**config.mk**
```make
export PLATFORM = asap7
export DESIGN_NAME = writeback_stage_flat
export DESIGN_NICKNAME = d
export VERILOG_FILES = /design/src/rtl/writeback_stage_pkg.sv /design/src/rtl/writeback_stage_if.sv /design/src/rtl/writeback_stage_wb_arbiter.sv /design/src/rtl/writeback_stage.sv /design/src/flat_wrapper.sv
export SDC_FILE = /design/constraint.sdc
export NUM_CORES = 1
export LEC_CHECK = 0
export BUFFER_PORTS_ARGS = -buffer_cell BUFx4_ASAP7_75t_R
export CORE_ASPECT_RATIO = 0.6
export CORE_UTILIZATION = 59
export CORNER = BC
export DETAILED_ROUTE_END_ITERATION = 8
export PLACE_DENSITY_LB_ADDON = 0.15
export SYNTH_ARGS = -nofsm -noshare
export SYNTH_HDL_FRONTEND = slang
export SYNTH_HIERARCHICAL = 1
export SYNTH_MINIMUM_KEEP_SIZE = 0
export SYNTH_SLANG_ARGS = --single-unit
```
**constraint.sdc**
```tcl
# times in ps, capacitances in fF
create_clock -name i_clk -period 511 [get_ports i_clk]
set_input_delay 76.65 -clock i_clk [delete_from_list [all_inputs] [get_ports i_clk]]
set_output_delay 76.65 -clock i_clk [all_outputs]
set_load 2 [all_outputs]
```
**src/rtl/writeback_stage_pkg.sv**
```systemverilog
// Shared types for the writeback stage: register index, data word,
// result-source selector and the registered commit record.
package writeback_stage_pkg;

    localparam int NUM_REGISTERS = 32;
    localparam int REG_IDX_W     = 5;
    localparam int DATA_W        = 32;

    typedef logic [REG_IDX_W-1:0] t_register_index;
    typedef logic [DATA_W-1:0]    t_data;

    typedef enum logic {
        WB_SRC_ALU  = 1'b0,
        WB_SRC_LOAD = 1'b1
    } t_wb_source;

    // Busy bit as seen by a consumer: a register committing this cycle is
    // already forwardable, and x0 is never busy.
    function automatic logic query_busy(
        input logic [NUM_REGISTERS-1:0] busy,
        input t_register_index          idx,
        input logic                     commit_en,
        input t_register_index          commit_idx
    );
        return busy[idx] && !(commit_en && (commit_idx == idx)) && (idx != '0);
    endfunction

endpackage

```
**src/rtl/writeback_stage_if.sv**
```systemverilog
// Handshake and register-file bus of the writeback stage. The master side
// is the surrounding pipeline (issue, ALU, load unit, register file); the
// slave side is writeback_stage itself.
interface writeback_stage_if;
    import writeback_stage_pkg::*;

    // Issue reservation
    logic            i_issue_valid;
    t_register_index i_issue_rd;
    logic            o_issue_ready;

    // Hazard query
    t_register_index i_query_idx1;
    t_register_index i_query_idx2;
    logic            o_query_busy1;
    logic            o_query_busy2;

    // ALU result
    logic            i_alu_valid;
    t_register_index i_alu_rd;
    t_data           i_alu_data;
    logic            o_alu_ready;

    // Load result
    logic            i_load_valid;
    t_register_index i_load_rd;
    t_data           i_load_data;
    logic            o_load_ready;

    // Register file write port and forwarding bus
    logic            o_rf_write_enable;
    t_register_index o_rf_register_idx;
    t_data           o_rf_data;
    logic            o_fwd_valid;
    t_register_index o_fwd_idx;
    t_data           o_fwd_data;

    logic            o_unexpected;

    modport master (
        output i_issue_valid, i_issue_rd,
        input  o_issue_ready,
        output i_query_idx1, i_query_idx2,
        input  o_query_busy1, o_query_busy2,
        output i_alu_valid, i_alu_rd, i_alu_data,
        input  o_alu_ready,
        output i_load_valid, i_load_rd, i_load_data,
        input  o_load_ready,
        input  o_rf_write_enable, o_rf_register_idx, o_rf_data,
        input  o_fwd_valid, o_fwd_idx, o_fwd_data,
        input  o_unexpected
    );

    modport slave (
        input  i_issue_valid, i_issue_rd,
        output o_issue_ready,
        input  i_query_idx1, i_query_idx2,
        output o_query_busy1, o_query_busy2,
        input  i_alu_valid, i_alu_rd, i_alu_data,
        output o_alu_ready,
        input  i_load_valid, i_load_rd, i_load_data,
        output o_load_ready,
        output o_rf_write_enable, o_rf_register_idx, o_rf_data,
        output o_fwd_valid, o_fwd_idx, o_fwd_data,
        output o_unexpected
    );

endinterface

```
**src/rtl/writeback_stage_wb_arbiter.sv**
```systemverilog
// Two-way arbiter between the ALU and the load unit. Round-robin on
// contention when RR_ENABLE is set, otherwise the load unit always wins.
// Each ready depends only on the other source's valid.
module wb_arbiter
    import writeback_stage_pkg::*;
#(
    parameter bit RR_ENABLE = 1'b1
) (
    input  logic       i_clk,
    input  logic       i_rst_n,
    input  logic       i_alu_valid,
    input  logic       i_load_valid,
    output logic       o_alu_ready,
    output logic       o_load_ready,
    output logic       o_grant_valid,
    output t_wb_source o_grant
);

    // Source that wins the next contention cycle
    t_wb_source prio_src;
    logic       alu_wins_tie;
    logic       contention;

    // Tie-break decision and per-source readies
    always_comb begin
        // NOTE: every output of a combinational block gets a value on every
        // path; here each is assigned unconditionally, so no latch can form.
        alu_wins_tie  = RR_ENABLE ? (prio_src == WB_SRC_ALU) : 1'b0;
        contention    = i_alu_valid && i_load_valid;
        o_alu_ready   = !i_load_valid || alu_wins_tie;
        o_load_ready  = !i_alu_valid  || !alu_wins_tie;
        o_grant_valid = (i_alu_valid && o_alu_ready) || (i_load_valid && o_load_ready);
        o_grant       = (i_load_valid && o_load_ready) ? WB_SRC_LOAD : WB_SRC_ALU;
    end

    // Round-robin pointer: moves only when both sources competed
    always_ff @(posedge i_clk or negedge i_rst_n) begin
        // NOTE: state registers use non-blocking assignment so every flop
        // samples pre-edge values regardless of block ordering.
        if (!i_rst_n) begin
            prio_src <= WB_SRC_ALU;
        end else if (contention) begin
            prio_src <= alu_wins_tie ? WB_SRC_LOAD : WB_SRC_ALU;
        end
    end

endmodule

```
**src/rtl/writeback_stage.sv**
```systemverilog
// Writeback stage: arbitrates ALU/load results onto the single register
// file write port with one cycle of latency, tracks pending writes per
// register for hazard detection, and mirrors the write as a forwarding bus.
module writeback_stage
    import writeback_stage_pkg::*;
#(
    parameter bit RR_ENABLE = 1'b1
) (
    input logic               i_clk,
    input logic               i_rst_n,
    writeback_stage_if.slave  wb
);

    logic                     alu_ready;
    logic                     load_ready;
    logic                     grant_valid;
    t_wb_source               grant;

    t_register_index          acc_rd;
    t_data                    acc_data;
    logic                     acc_write;
    logic                     issue_ready;
    logic                     issue_fire;

    logic [NUM_REGISTERS-1:0] busy;
    logic [NUM_REGISTERS-1:0] busy_next;
    logic                     rf_we;
    t_register_index          rf_idx;
    t_data                    rf_data;
    logic                     unexpected;

    wb_arbiter #(
        .RR_ENABLE (RR_ENABLE)
    ) u_arbiter (
        .i_clk         (i_clk),
        .i_rst_n       (i_rst_n),
        .i_alu_valid   (wb.i_alu_valid),
        .i_load_valid  (wb.i_load_valid),
        .o_alu_ready   (alu_ready),
        .o_load_ready  (load_ready),
        .o_grant_valid (grant_valid),
        .o_grant       (grant)
    );

    // Select the accepted result and decide whether it produces a write
    always_comb begin
        acc_rd      = (grant == WB_SRC_LOAD) ? wb.i_load_rd   : wb.i_alu_rd;
        acc_data    = (grant == WB_SRC_LOAD) ? wb.i_load_data : wb.i_alu_data;
        acc_write   = grant_valid && (acc_rd != '0);
        issue_ready = !busy[wb.i_issue_rd] || (wb.i_issue_rd == '0);
        issue_fire  = wb.i_issue_valid && issue_ready && (wb.i_issue_rd != '0);
    end

    // Scoreboard update: commit clears, issue sets; set is applied last so it wins
    always_comb begin
        busy_next = busy;
        if (rf_we) begin
            busy_next[rf_idx] = 1'b0;
        end
        if (issue_fire) begin
            busy_next[wb.i_issue_rd] = 1'b1;
        end
    end

    // Pending-write scoreboard
    always_ff @(posedge i_clk or negedge i_rst_n) begin
        // NOTE: the busy vector is reset even though it looks like storage:
        // a stale bit after reset would stall issue forever.
        if (!i_rst_n) begin
            busy <= '0;
        end else begin
            busy <= busy_next;
        end
    end

    // Commit register: one accepted result per cycle, x0 writes dropped
    always_ff @(posedge i_clk or negedge i_rst_n) begin
        if (!i_rst_n) begin
            rf_we   <= 1'b0;
            rf_idx  <= '0;
            rf_data <= '0;
        end else begin
            rf_we <= acc_write;
            if (acc_write) begin
                rf_idx  <= acc_rd;
                rf_data <= acc_data;
            end
        end
    end

    // Sticky flag for a result whose destination was never reserved
    always_ff @(posedge i_clk or negedge i_rst_n) begin
        if (!i_rst_n) begin
            unexpected <= 1'b0;
        end else if (acc_write && !busy[acc_rd]) begin
            unexpected <= 1'b1;
        end
    end

    assign wb.o_issue_ready     = issue_ready;
    assign wb.o_alu_ready       = alu_ready;
    assign wb.o_load_ready      = load_ready;
    assign wb.o_query_busy1     = query_busy(busy, wb.i_query_idx1, rf_we, rf_idx);
    assign wb.o_query_busy2     = query_busy(busy, wb.i_query_idx2, rf_we, rf_idx);
    assign wb.o_rf_write_enable = rf_we;
    assign wb.o_rf_register_idx = rf_idx;
    assign wb.o_rf_data         = rf_data;
    assign wb.o_fwd_valid       = rf_we;
    assign wb.o_fwd_idx         = rf_idx;
    assign wb.o_fwd_data        = rf_data;
    assign wb.o_unexpected      = unexpected;

endmodule

```
**src/flat_wrapper.sv**
```systemverilog
// flat-port wrapper written by rule: the top's interface ports become plain ports
module writeback_stage_flat import writeback_stage_pkg::*;
#(
    parameter bit RR_ENABLE = 1'b1
)
  (i_clk, i_rst_n, wb_i_issue_valid, wb_i_issue_rd, wb_o_issue_ready, wb_i_query_idx1, wb_i_query_idx2, wb_o_query_busy1, wb_o_query_busy2, wb_i_alu_valid, wb_i_alu_rd, wb_i_alu_data, wb_o_alu_ready, wb_i_load_valid, wb_i_load_rd, wb_i_load_data, wb_o_load_ready, wb_o_rf_write_enable, wb_o_rf_register_idx, wb_o_rf_data, wb_o_fwd_valid, wb_o_fwd_idx, wb_o_fwd_data, wb_o_unexpected);
  writeback_stage_if wb_i ();
  input logic i_clk;
  input logic i_rst_n;
  input wire logic [$bits(wb_i.i_issue_valid)-1:0] wb_i_issue_valid;
  input wire logic [$bits(wb_i.i_issue_rd)-1:0] wb_i_issue_rd;
  output wire logic [$bits(wb_i.o_issue_ready)-1:0] wb_o_issue_ready;
  input wire logic [$bits(wb_i.i_query_idx1)-1:0] wb_i_query_idx1;
  input wire logic [$bits(wb_i.i_query_idx2)-1:0] wb_i_query_idx2;
  output wire logic [$bits(wb_i.o_query_busy1)-1:0] wb_o_query_busy1;
  output wire logic [$bits(wb_i.o_query_busy2)-1:0] wb_o_query_busy2;
  input wire logic [$bits(wb_i.i_alu_valid)-1:0] wb_i_alu_valid;
  input wire logic [$bits(wb_i.i_alu_rd)-1:0] wb_i_alu_rd;
  input wire logic [$bits(wb_i.i_alu_data)-1:0] wb_i_alu_data;
  output wire logic [$bits(wb_i.o_alu_ready)-1:0] wb_o_alu_ready;
  input wire logic [$bits(wb_i.i_load_valid)-1:0] wb_i_load_valid;
  input wire logic [$bits(wb_i.i_load_rd)-1:0] wb_i_load_rd;
  input wire logic [$bits(wb_i.i_load_data)-1:0] wb_i_load_data;
  output wire logic [$bits(wb_i.o_load_ready)-1:0] wb_o_load_ready;
  output wire logic [$bits(wb_i.o_rf_write_enable)-1:0] wb_o_rf_write_enable;
  output wire logic [$bits(wb_i.o_rf_register_idx)-1:0] wb_o_rf_register_idx;
  output wire logic [$bits(wb_i.o_rf_data)-1:0] wb_o_rf_data;
  output wire logic [$bits(wb_i.o_fwd_valid)-1:0] wb_o_fwd_valid;
  output wire logic [$bits(wb_i.o_fwd_idx)-1:0] wb_o_fwd_idx;
  output wire logic [$bits(wb_i.o_fwd_data)-1:0] wb_o_fwd_data;
  output wire logic [$bits(wb_i.o_unexpected)-1:0] wb_o_unexpected;
  assign wb_i.i_issue_valid = wb_i_issue_valid;
  assign wb_i.i_issue_rd = wb_i_issue_rd;
  assign wb_o_issue_ready = wb_i.o_issue_ready;
  assign wb_i.i_query_idx1 = wb_i_query_idx1;
  assign wb_i.i_query_idx2 = wb_i_query_idx2;
  assign wb_o_query_busy1 = wb_i.o_query_busy1;
  assign wb_o_query_busy2 = wb_i.o_query_busy2;
  assign wb_i.i_alu_valid = wb_i_alu_valid;
  assign wb_i.i_alu_rd = wb_i_alu_rd;
  assign wb_i.i_alu_data = wb_i_alu_data;
  assign wb_o_alu_ready = wb_i.o_alu_ready;
  assign wb_i.i_load_valid = wb_i_load_valid;
  assign wb_i.i_load_rd = wb_i_load_rd;
  assign wb_i.i_load_data = wb_i_load_data;
  assign wb_o_load_ready = wb_i.o_load_ready;
  assign wb_o_rf_write_enable = wb_i.o_rf_write_enable;
  assign wb_o_rf_register_idx = wb_i.o_rf_register_idx;
  assign wb_o_rf_data = wb_i.o_rf_data;
  assign wb_o_fwd_valid = wb_i.o_fwd_valid;
  assign wb_o_fwd_idx = wb_i.o_fwd_idx;
  assign wb_o_fwd_data = wb_i.o_fwd_data;
  assign wb_o_unexpected = wb_i.o_unexpected;
  writeback_stage #(.RR_ENABLE(RR_ENABLE)) u_core (.i_clk(i_clk), .i_rst_n(i_rst_n), .wb(wb_i));
endmodule
```
==> impl_metrics.tcl, run 1 <==
set metrics [dict create \
    regArea_um2 27.3 \
    dr_wl_m3_um 957 \
    critPathRequiredTime_ps 545 \
    p_per_area_nw_per_um2 11700 \
    finalPower_uw 1210 \
    wl_um 2260 \
    via_count 7594 \
    place_area_um2 102 \
    rsz0062_at_grt "no" \
    synth_area_um2 85.7 \
    place_congestion 0.623 \
    grt_max_degree 73 \
    reg2reg_depth 10 \
    die_y_um 11.3 \
    grt_pass1_wl_um 3430 \
    port_buffers 175 \
    switching_share_pct 42.0 \
    ys_seq_area_share_pct 31.9 \
    ys_ff_latch 72 \
    hpwlAfterDp_um 1790 \
    vias_per_cell 7.81 \
    fill_cells 757 \
    die_w_um 17.6 \
    first_iter_violations 236 \
    tightestPinTransition_ps 210 \
    clock-root-buffer "BUFx4" \
    nets 993 \
    holdWs_ps 30.6 \
    pwr-share-comb_pct 52.0 \
    cts_num_sinks 72 \
    initial_utilization_pct 60.2 \
    ir_drop_v 0.00385 \
    yosysUniqueCellTypes 33 \
    r2r-end "u_core/wb.o_fwd_data[11]" \
    setup_viol 0 \
    numCtsBuffers 9 \
    post-route-drc-count 0 \
    finalCritPeriodShare_pct 68.6 \
    period_minus_slack_ps 351 \
    synthToLayoutAreaGrowth_pct 21.2 \
    m3_usage_pct 24.2 \
    use_m2_pct 32.0 \
    clk_pin_slew_ps 20 \
    p_seq_share_pct 35.4 \
    postCtsSetupBuffers 0 \
    synth_area_per_cell_um2 0.117 \
    synthCells 730 \
    routed-wl-m4_um 442 \
    drv_cap 0 \
    cts_tree "done" \
    grt_pass1_vias 6833 \
    grt_usage_pct 13.7 \
    cts_resized 0 \
    crit_path_max_fanout 38 \
    multi_input_area_um2 46.3 \
    status "complete, no violations" \
    ioPinCount 176 \
    ctsHoldBuffers 0 \
    use_m4_pct 7.46 \
    p_int_uw 703 \
    regToRegStartpoint "u_core/u_arbiter/prio_src" \
    htree_levels 3 \
    slew_headroom_pct 34.4 \
    synth_warnings 34 \
    die_area_um2 199 \
    instances_no_fill 972 \
    core_area_um2 142 \
    power_leakage_uw 0.0551 \
    arrival_ps 384 \
    dp_cells 956 \
    hold_violations 0 \
    fin_area_um2 104 \
    rows 34 \
    synthFlopType "DFFASRHQNx1" \
    min_path_type "input pin to asynchronous set/reset pin" \
    drv_slew 0 \
    drive_above_1_share_pct 35.7 \
    first_pass_iters 4 \
    end_kind "flip-flop" \
    num_antenna_cells 0 \
    max_freq_ghz 2.85 \
    fin_skew_ps 3.94 \
    ant_nets 0 \
    overflow 0 \
    clk-insertion-delay-late_ps 49 \
    rrSetupSlack_ps 160 \
    switchingPower_uw 510 \
    start_kind "flip-flop" \
    wl_per_cell_um 2.33 \
    m2Wirelength_um 729 \
    finalSetupTns_ps 0 \
    clkPwrFrac_pct 12.5 \
    cts_buffer_depth 2 \
    async_flop_share_pct 100 \
    crit_type "flip-flop to flip-flop" \
    grt.busiest_layer "M2" \
]
-- synth_stat cells (all sizes together) (2+ instances only) --
cell,number,share of area [%]
XNOR2,11,2.1
OAI21,26,3.5
AO21,71,7.2
DFFASRHQN,72,32
NOR2,10,1.0
AND3,21,2.1
NAND2,96,9.9
OA21,14,1.7
BUF,89,8.1
AOI21,49,6.7
OR4,8,0.95
OR2,7,0.75
AO221,4,0.68
INV,117,6.0
AO32,8,1.1
OR3,25,2.6
AND2,12,1.4
AO22,2,0.31
TIEHI,2,0.10
OA211,81,11
-- how the worst max path moves through the flow --
stage,from,endpoint,slack [ps],depth (start not counted)
after floorplan,wb_i_alu_valid,u_core/wb.o_fwd_data[10],184,14
after global placement,wb_i_alu_valid,u_core/wb.o_unexpected,131,11
after detailed placement,wb_i_alu_valid,u_core/wb.o_unexpected,123,11
after CTS,u_core/u_arbiter/prio_src,u_core/wb.o_unexpected,160,10
after global routing,u_core/u_arbiter/prio_src,u_core/wb.o_unexpected,155,10
final,u_core/u_arbiter/prio_src,u_core/wb.o_fwd_data[11],160,10
-- sequential cells by signal (all words and copies together), names as in the netlist --
| signal | flops |
|---|---|
| u_core/u_arbiter/prio_src | 1 |
| u_core/wb.o_fwd_idx | 5 |
| u_core/wb.o_unexpected | 1 |
| u_core/wb.o_fwd_data | 32 |
| u_core/wb.o_fwd_valid | 1 |
| u_core/busy | 32 |
-- power by group through the flow --
stage / registers, uW / logic [uW] / clock network [uW]
6_report: 430 / 631 / 152
5_1_grt: 433 / 655 / 158
4_1_cts: 426 / 625 / 152
3_5_place_dp: 432 / 624 / 0
3_3_place_gp: 431 / 616 / 0
2_1_floorplan: 380 / 517 / 0
-- per-stage QoR --
stage	setup WS, ps	util [%]
floorplan	184	-
global placement	131	71.6
finish	160	73.0
detailed placement	123	71.6
CTS	160	73.0
global route	155	73.0
-- metal layers --
layer  part of all wire [%]  vias up
M7                        0        -
M6                        0        0
M5                      5.9        0
M4                       20      153
M3                       42      851
M2                       32     3906
M1                        -     2684
-- critical path: stages, from the launching register on --
cell         delay (ps)
DFFASRHQNx1          57
NAND2x2              17
AND2x4               24
INVx2                19
AO21x1               39
OR2x2                27
OR3x1                23
OAI21x1              14
INVx2                25
OA211x2              52
AOI21x1              10
-- cell usage in the layout (no fill, tap or decap), types with 3 or more instances in the layout --
cell         synthesis  final
AND2x2              10     10
AND3x1              21     21
AO21x1              71     71
AO221x1              4      4
AO32x1               8      8
AOI21x1             49     49
BUFx4                0    184
DFFASRHQNx1         72     72
INVx1              116    115
INVx4                0      3
NAND2x1             95     95
NOR2x1              10     10
OA211x2             81     81
OA21x2              14     14
OAI21x1             26     26
OR2x2                6      6
OR3x1               25     25
OR4x1                8      8
TIEHIx1              2     72
XNOR2x2             10     10
-- logic make-up (layout without fill, tap and decap cells) --
group	Yosys count	in the layout	synth area share, %
AO/OA/AOI/OAI	259	259	33.1
XOR/XNOR	11	11	2.08
buffers and inverters	206	310	14.1
flip-flops	72	72	31.9
other	2	72	0.102
AND/OR/NAND/NOR	180	180	18.8
-- area by class of cell --
type / instances / share of cell area, %
clock buffers: 10 / 1.11
tie cells: 72 / 3.03
inverters: 117 / 4.96
flip-flops and latches: 72 / 26.3
well taps: 68 / 1.91
repair buffers: 177 / 17.4
clock inverters: 6 / 0.758
multi-input cells: 450 / 44.6
(Power assumes the default switching activity.)
==> run 2, diff against run 1 <==
- CORE_UTILIZATION: 59 -> 55
- clock period: 511 -> 360 ps (I/O delays scaled with it)
==> impl_metrics.tcl, run 2 (same netlist as run 1, synthesis figures left out) <==
set metrics [dict create \
    status "complete, no violations" \
    cts_buffer_depth 2 \
    place_area_um2 102 \
    final_common_cell "BUFx4" \
    worst_path_largest_cell_delay_ps 56 \
    post-route-drc-count 0 \
    arrival_ps 382 \
    hold_violations 0 \
    synthToLayoutAreaGrowth_pct 21.4 \
    cts_tree "done" \
    drv_cap 0 \
    clk-insertion-delay-late_ps 48 \
    rows 35 \
    start_kind "flip-flop" \
    p_seq_share_pct 35.3 \
    p_per_area_nw_per_um2 16700 \
    overflow 0 \
    switchingPower_uw 727 \
    clock-root-buffer "BUFx4" \
    clk_pin_slew_ps 19 \
    cts_resized 0 \
    setup_viol 0 \
    slew_headroom_pct 40.6 \
    grt_pass1_wl_um 3570 \
    pwr-share-comb_pct 51.9 \
    mostFrequentLayoutCells "184 x BUFx4, 115 x INVx1, 95 x NAND2x1, 81 x OA211x2" \
    power_leakage_uw 0.0552 \
    cpMostUsedCell "OR2x2" \
    die_y_um 11.7 \
    fin_skew_ps 4.08 \
    die_w_um 18.1 \
    nets 994 \
    ctsHoldBuffers 0 \
    drv_slew 0 \
    path_cells "NAND2x2 > AND2x4 > INVx2 > AO21x1 > OR2x2 > OR3x1 > OAI21x1 > BUFx3 > OR2x2 > OA21x2" \
    dr_wl_m3_um 1020 \
    grt_pass1_vias 6913 \
    ir_drop_v 0.00547 \
    rrSetupSlack_ps 11 \
    hpwlAfterDp_um 1830 \
    vias_per_cell 7.75 \
    routed-wl-m4_um 402 \
    crit_family "simple AND/OR/NAND/NOR gates" \
    p_int_uw 1010 \
    num_antenna_cells 0 \
    first_pass_iters 4 \
    port_buffers 175 \
    place_congestion 0.631 \
    wl_um 2330 \
    numCtsBuffers 9 \
    fill_cells 802 \
    first_iter_violations 260 \
    initial_utilization_pct 56.5 \
    wl_per_cell_um 2.39 \
    slowest_stage "DFFASRHQNx1" \
    postCtsSetupBuffers 0 \
    clkPwrFrac_pct 12.8 \
    rsz0062_at_grt "no" \
    grt_usage_pct 13.3 \
    tightestPinTransition_ps 190 \
    switching_share_pct 41.9 \
    crit_type "flip-flop to flip-flop" \
    htree_levels 3 \
    place_ws_ps 13.2 \
    setup_ws_ps 11.3 \
    finalSetupTns_ps 0 \
    finalPower_uw 1740 \
    cts_num_sinks 72 \
    m2Wirelength_um 767 \
    crit_path_max_fanout 36 \
    grt_max_degree 73 \
    ant_nets 0 \
    drive_above_1_share_pct 35.8 \
    ioPinCount 176 \
    core_area_um2 152 \
    crit_buf_inv 2 \
    finalCritPeriodShare_pct 96.9 \
    via_count 7554 \
    max_freq_ghz 2.87 \
    fin_area_um2 104 \
    period_minus_slack_ps 349 \
    min_path_type "input pin to asynchronous set/reset pin" \
    holdWs_ps 18.2 \
    end_kind "flip-flop" \
    critPathRequiredTime_ps 394 \
    die_area_um2 211 \
]
## run 2: cell count changes in the layout (fill, tap and decap cells not counted), sizes merged
cell	delta
BUF	+2
INV	-1
## run 2: through the flow
| step | instances | util (%) |
|---|---|---|
| CTS | 975 | 68.6 |
| global placement | 959 | 67.3 |
| finish | 975 | 68.6 |
| detailed placement | 959 | 67.3 |
| floorplan | 800 | - |
| global route | 975 | 68.6 |
## run 2: worst register-to-register path: stages (launching register included)
cell and delay (ps):
DFFASRHQNx1 56, NAND2x2 18, AND2x4 25, INVx2 21, AO21x1 39, OR2x2 28, OR3x1 23, OAI21x1 14
BUFx3 42, OR2x2 54, OA21x2 16
## run 2: power groups by stage
stage | Clock (uW) | Combinational [uW] | Sequential [uW]
2_1_floorplan | 0 | 733 | 540
3_3_place_gp | 0 | 881 | 615
3_5_place_dp | 0 | 892 | 616
4_1_cts | 222 | 895 | 608
5_1_grt | 230 | 934 | 619
6_report | 222 | 900 | 613
## run 2: final timing paths
| kind | startpoint | to | cells past startpoint |
|---|---|---|---|
| min in group i_clk | wb_i_alu_valid | u_core/u_arbiter/prio_src | 3 |
| worst min-delay path | i_rst_n | u_core/busy[28] | 1 |
| worst min register to register | u_core/wb.o_fwd_data[31] | u_core/wb.o_fwd_data[31] | 1 |
| worst max-delay path | u_core/u_arbiter/prio_src | u_core/wb.o_fwd_idx[2] | 10 |
| max in group asynchronous | i_rst_n | u_core/wb.o_fwd_data[29] | 1 |
| worst max register to register | u_core/u_arbiter/prio_src | u_core/wb.o_fwd_idx[2] | 10 |
## run 2: final cells by class
| cell class | count | area [um2] | share of cell area [%] |
|---|---|---|---|
| Multi-Input combinational cell | 450 | 46.3 | 44.5 |
| Clock inverter | 5 | 0.656 | 0.631 |
| Timing Repair Buffer | 178 | 18.1 | 17.4 |
| Tie cell | 72 | 3.15 | 3.03 |
| Inverter | 117 | 5.15 | 4.95 |
| Tap cell | 70 | 2.04 | 1.96 |
| Sequential cell | 72 | 27.3 | 26.2 |
| Clock buffer | 11 | 1.33 | 1.28 |
## run 2: metal layers
metal  up-vias  share of wire, %  GRT usage, %
M1        2687                 -             -
M2        3930                33          31.1
M3         803                44          24.5
M4         130                17          6.03
M5           2               5.8          4.10
M6           2                 0             0
M7           -             0.043             0
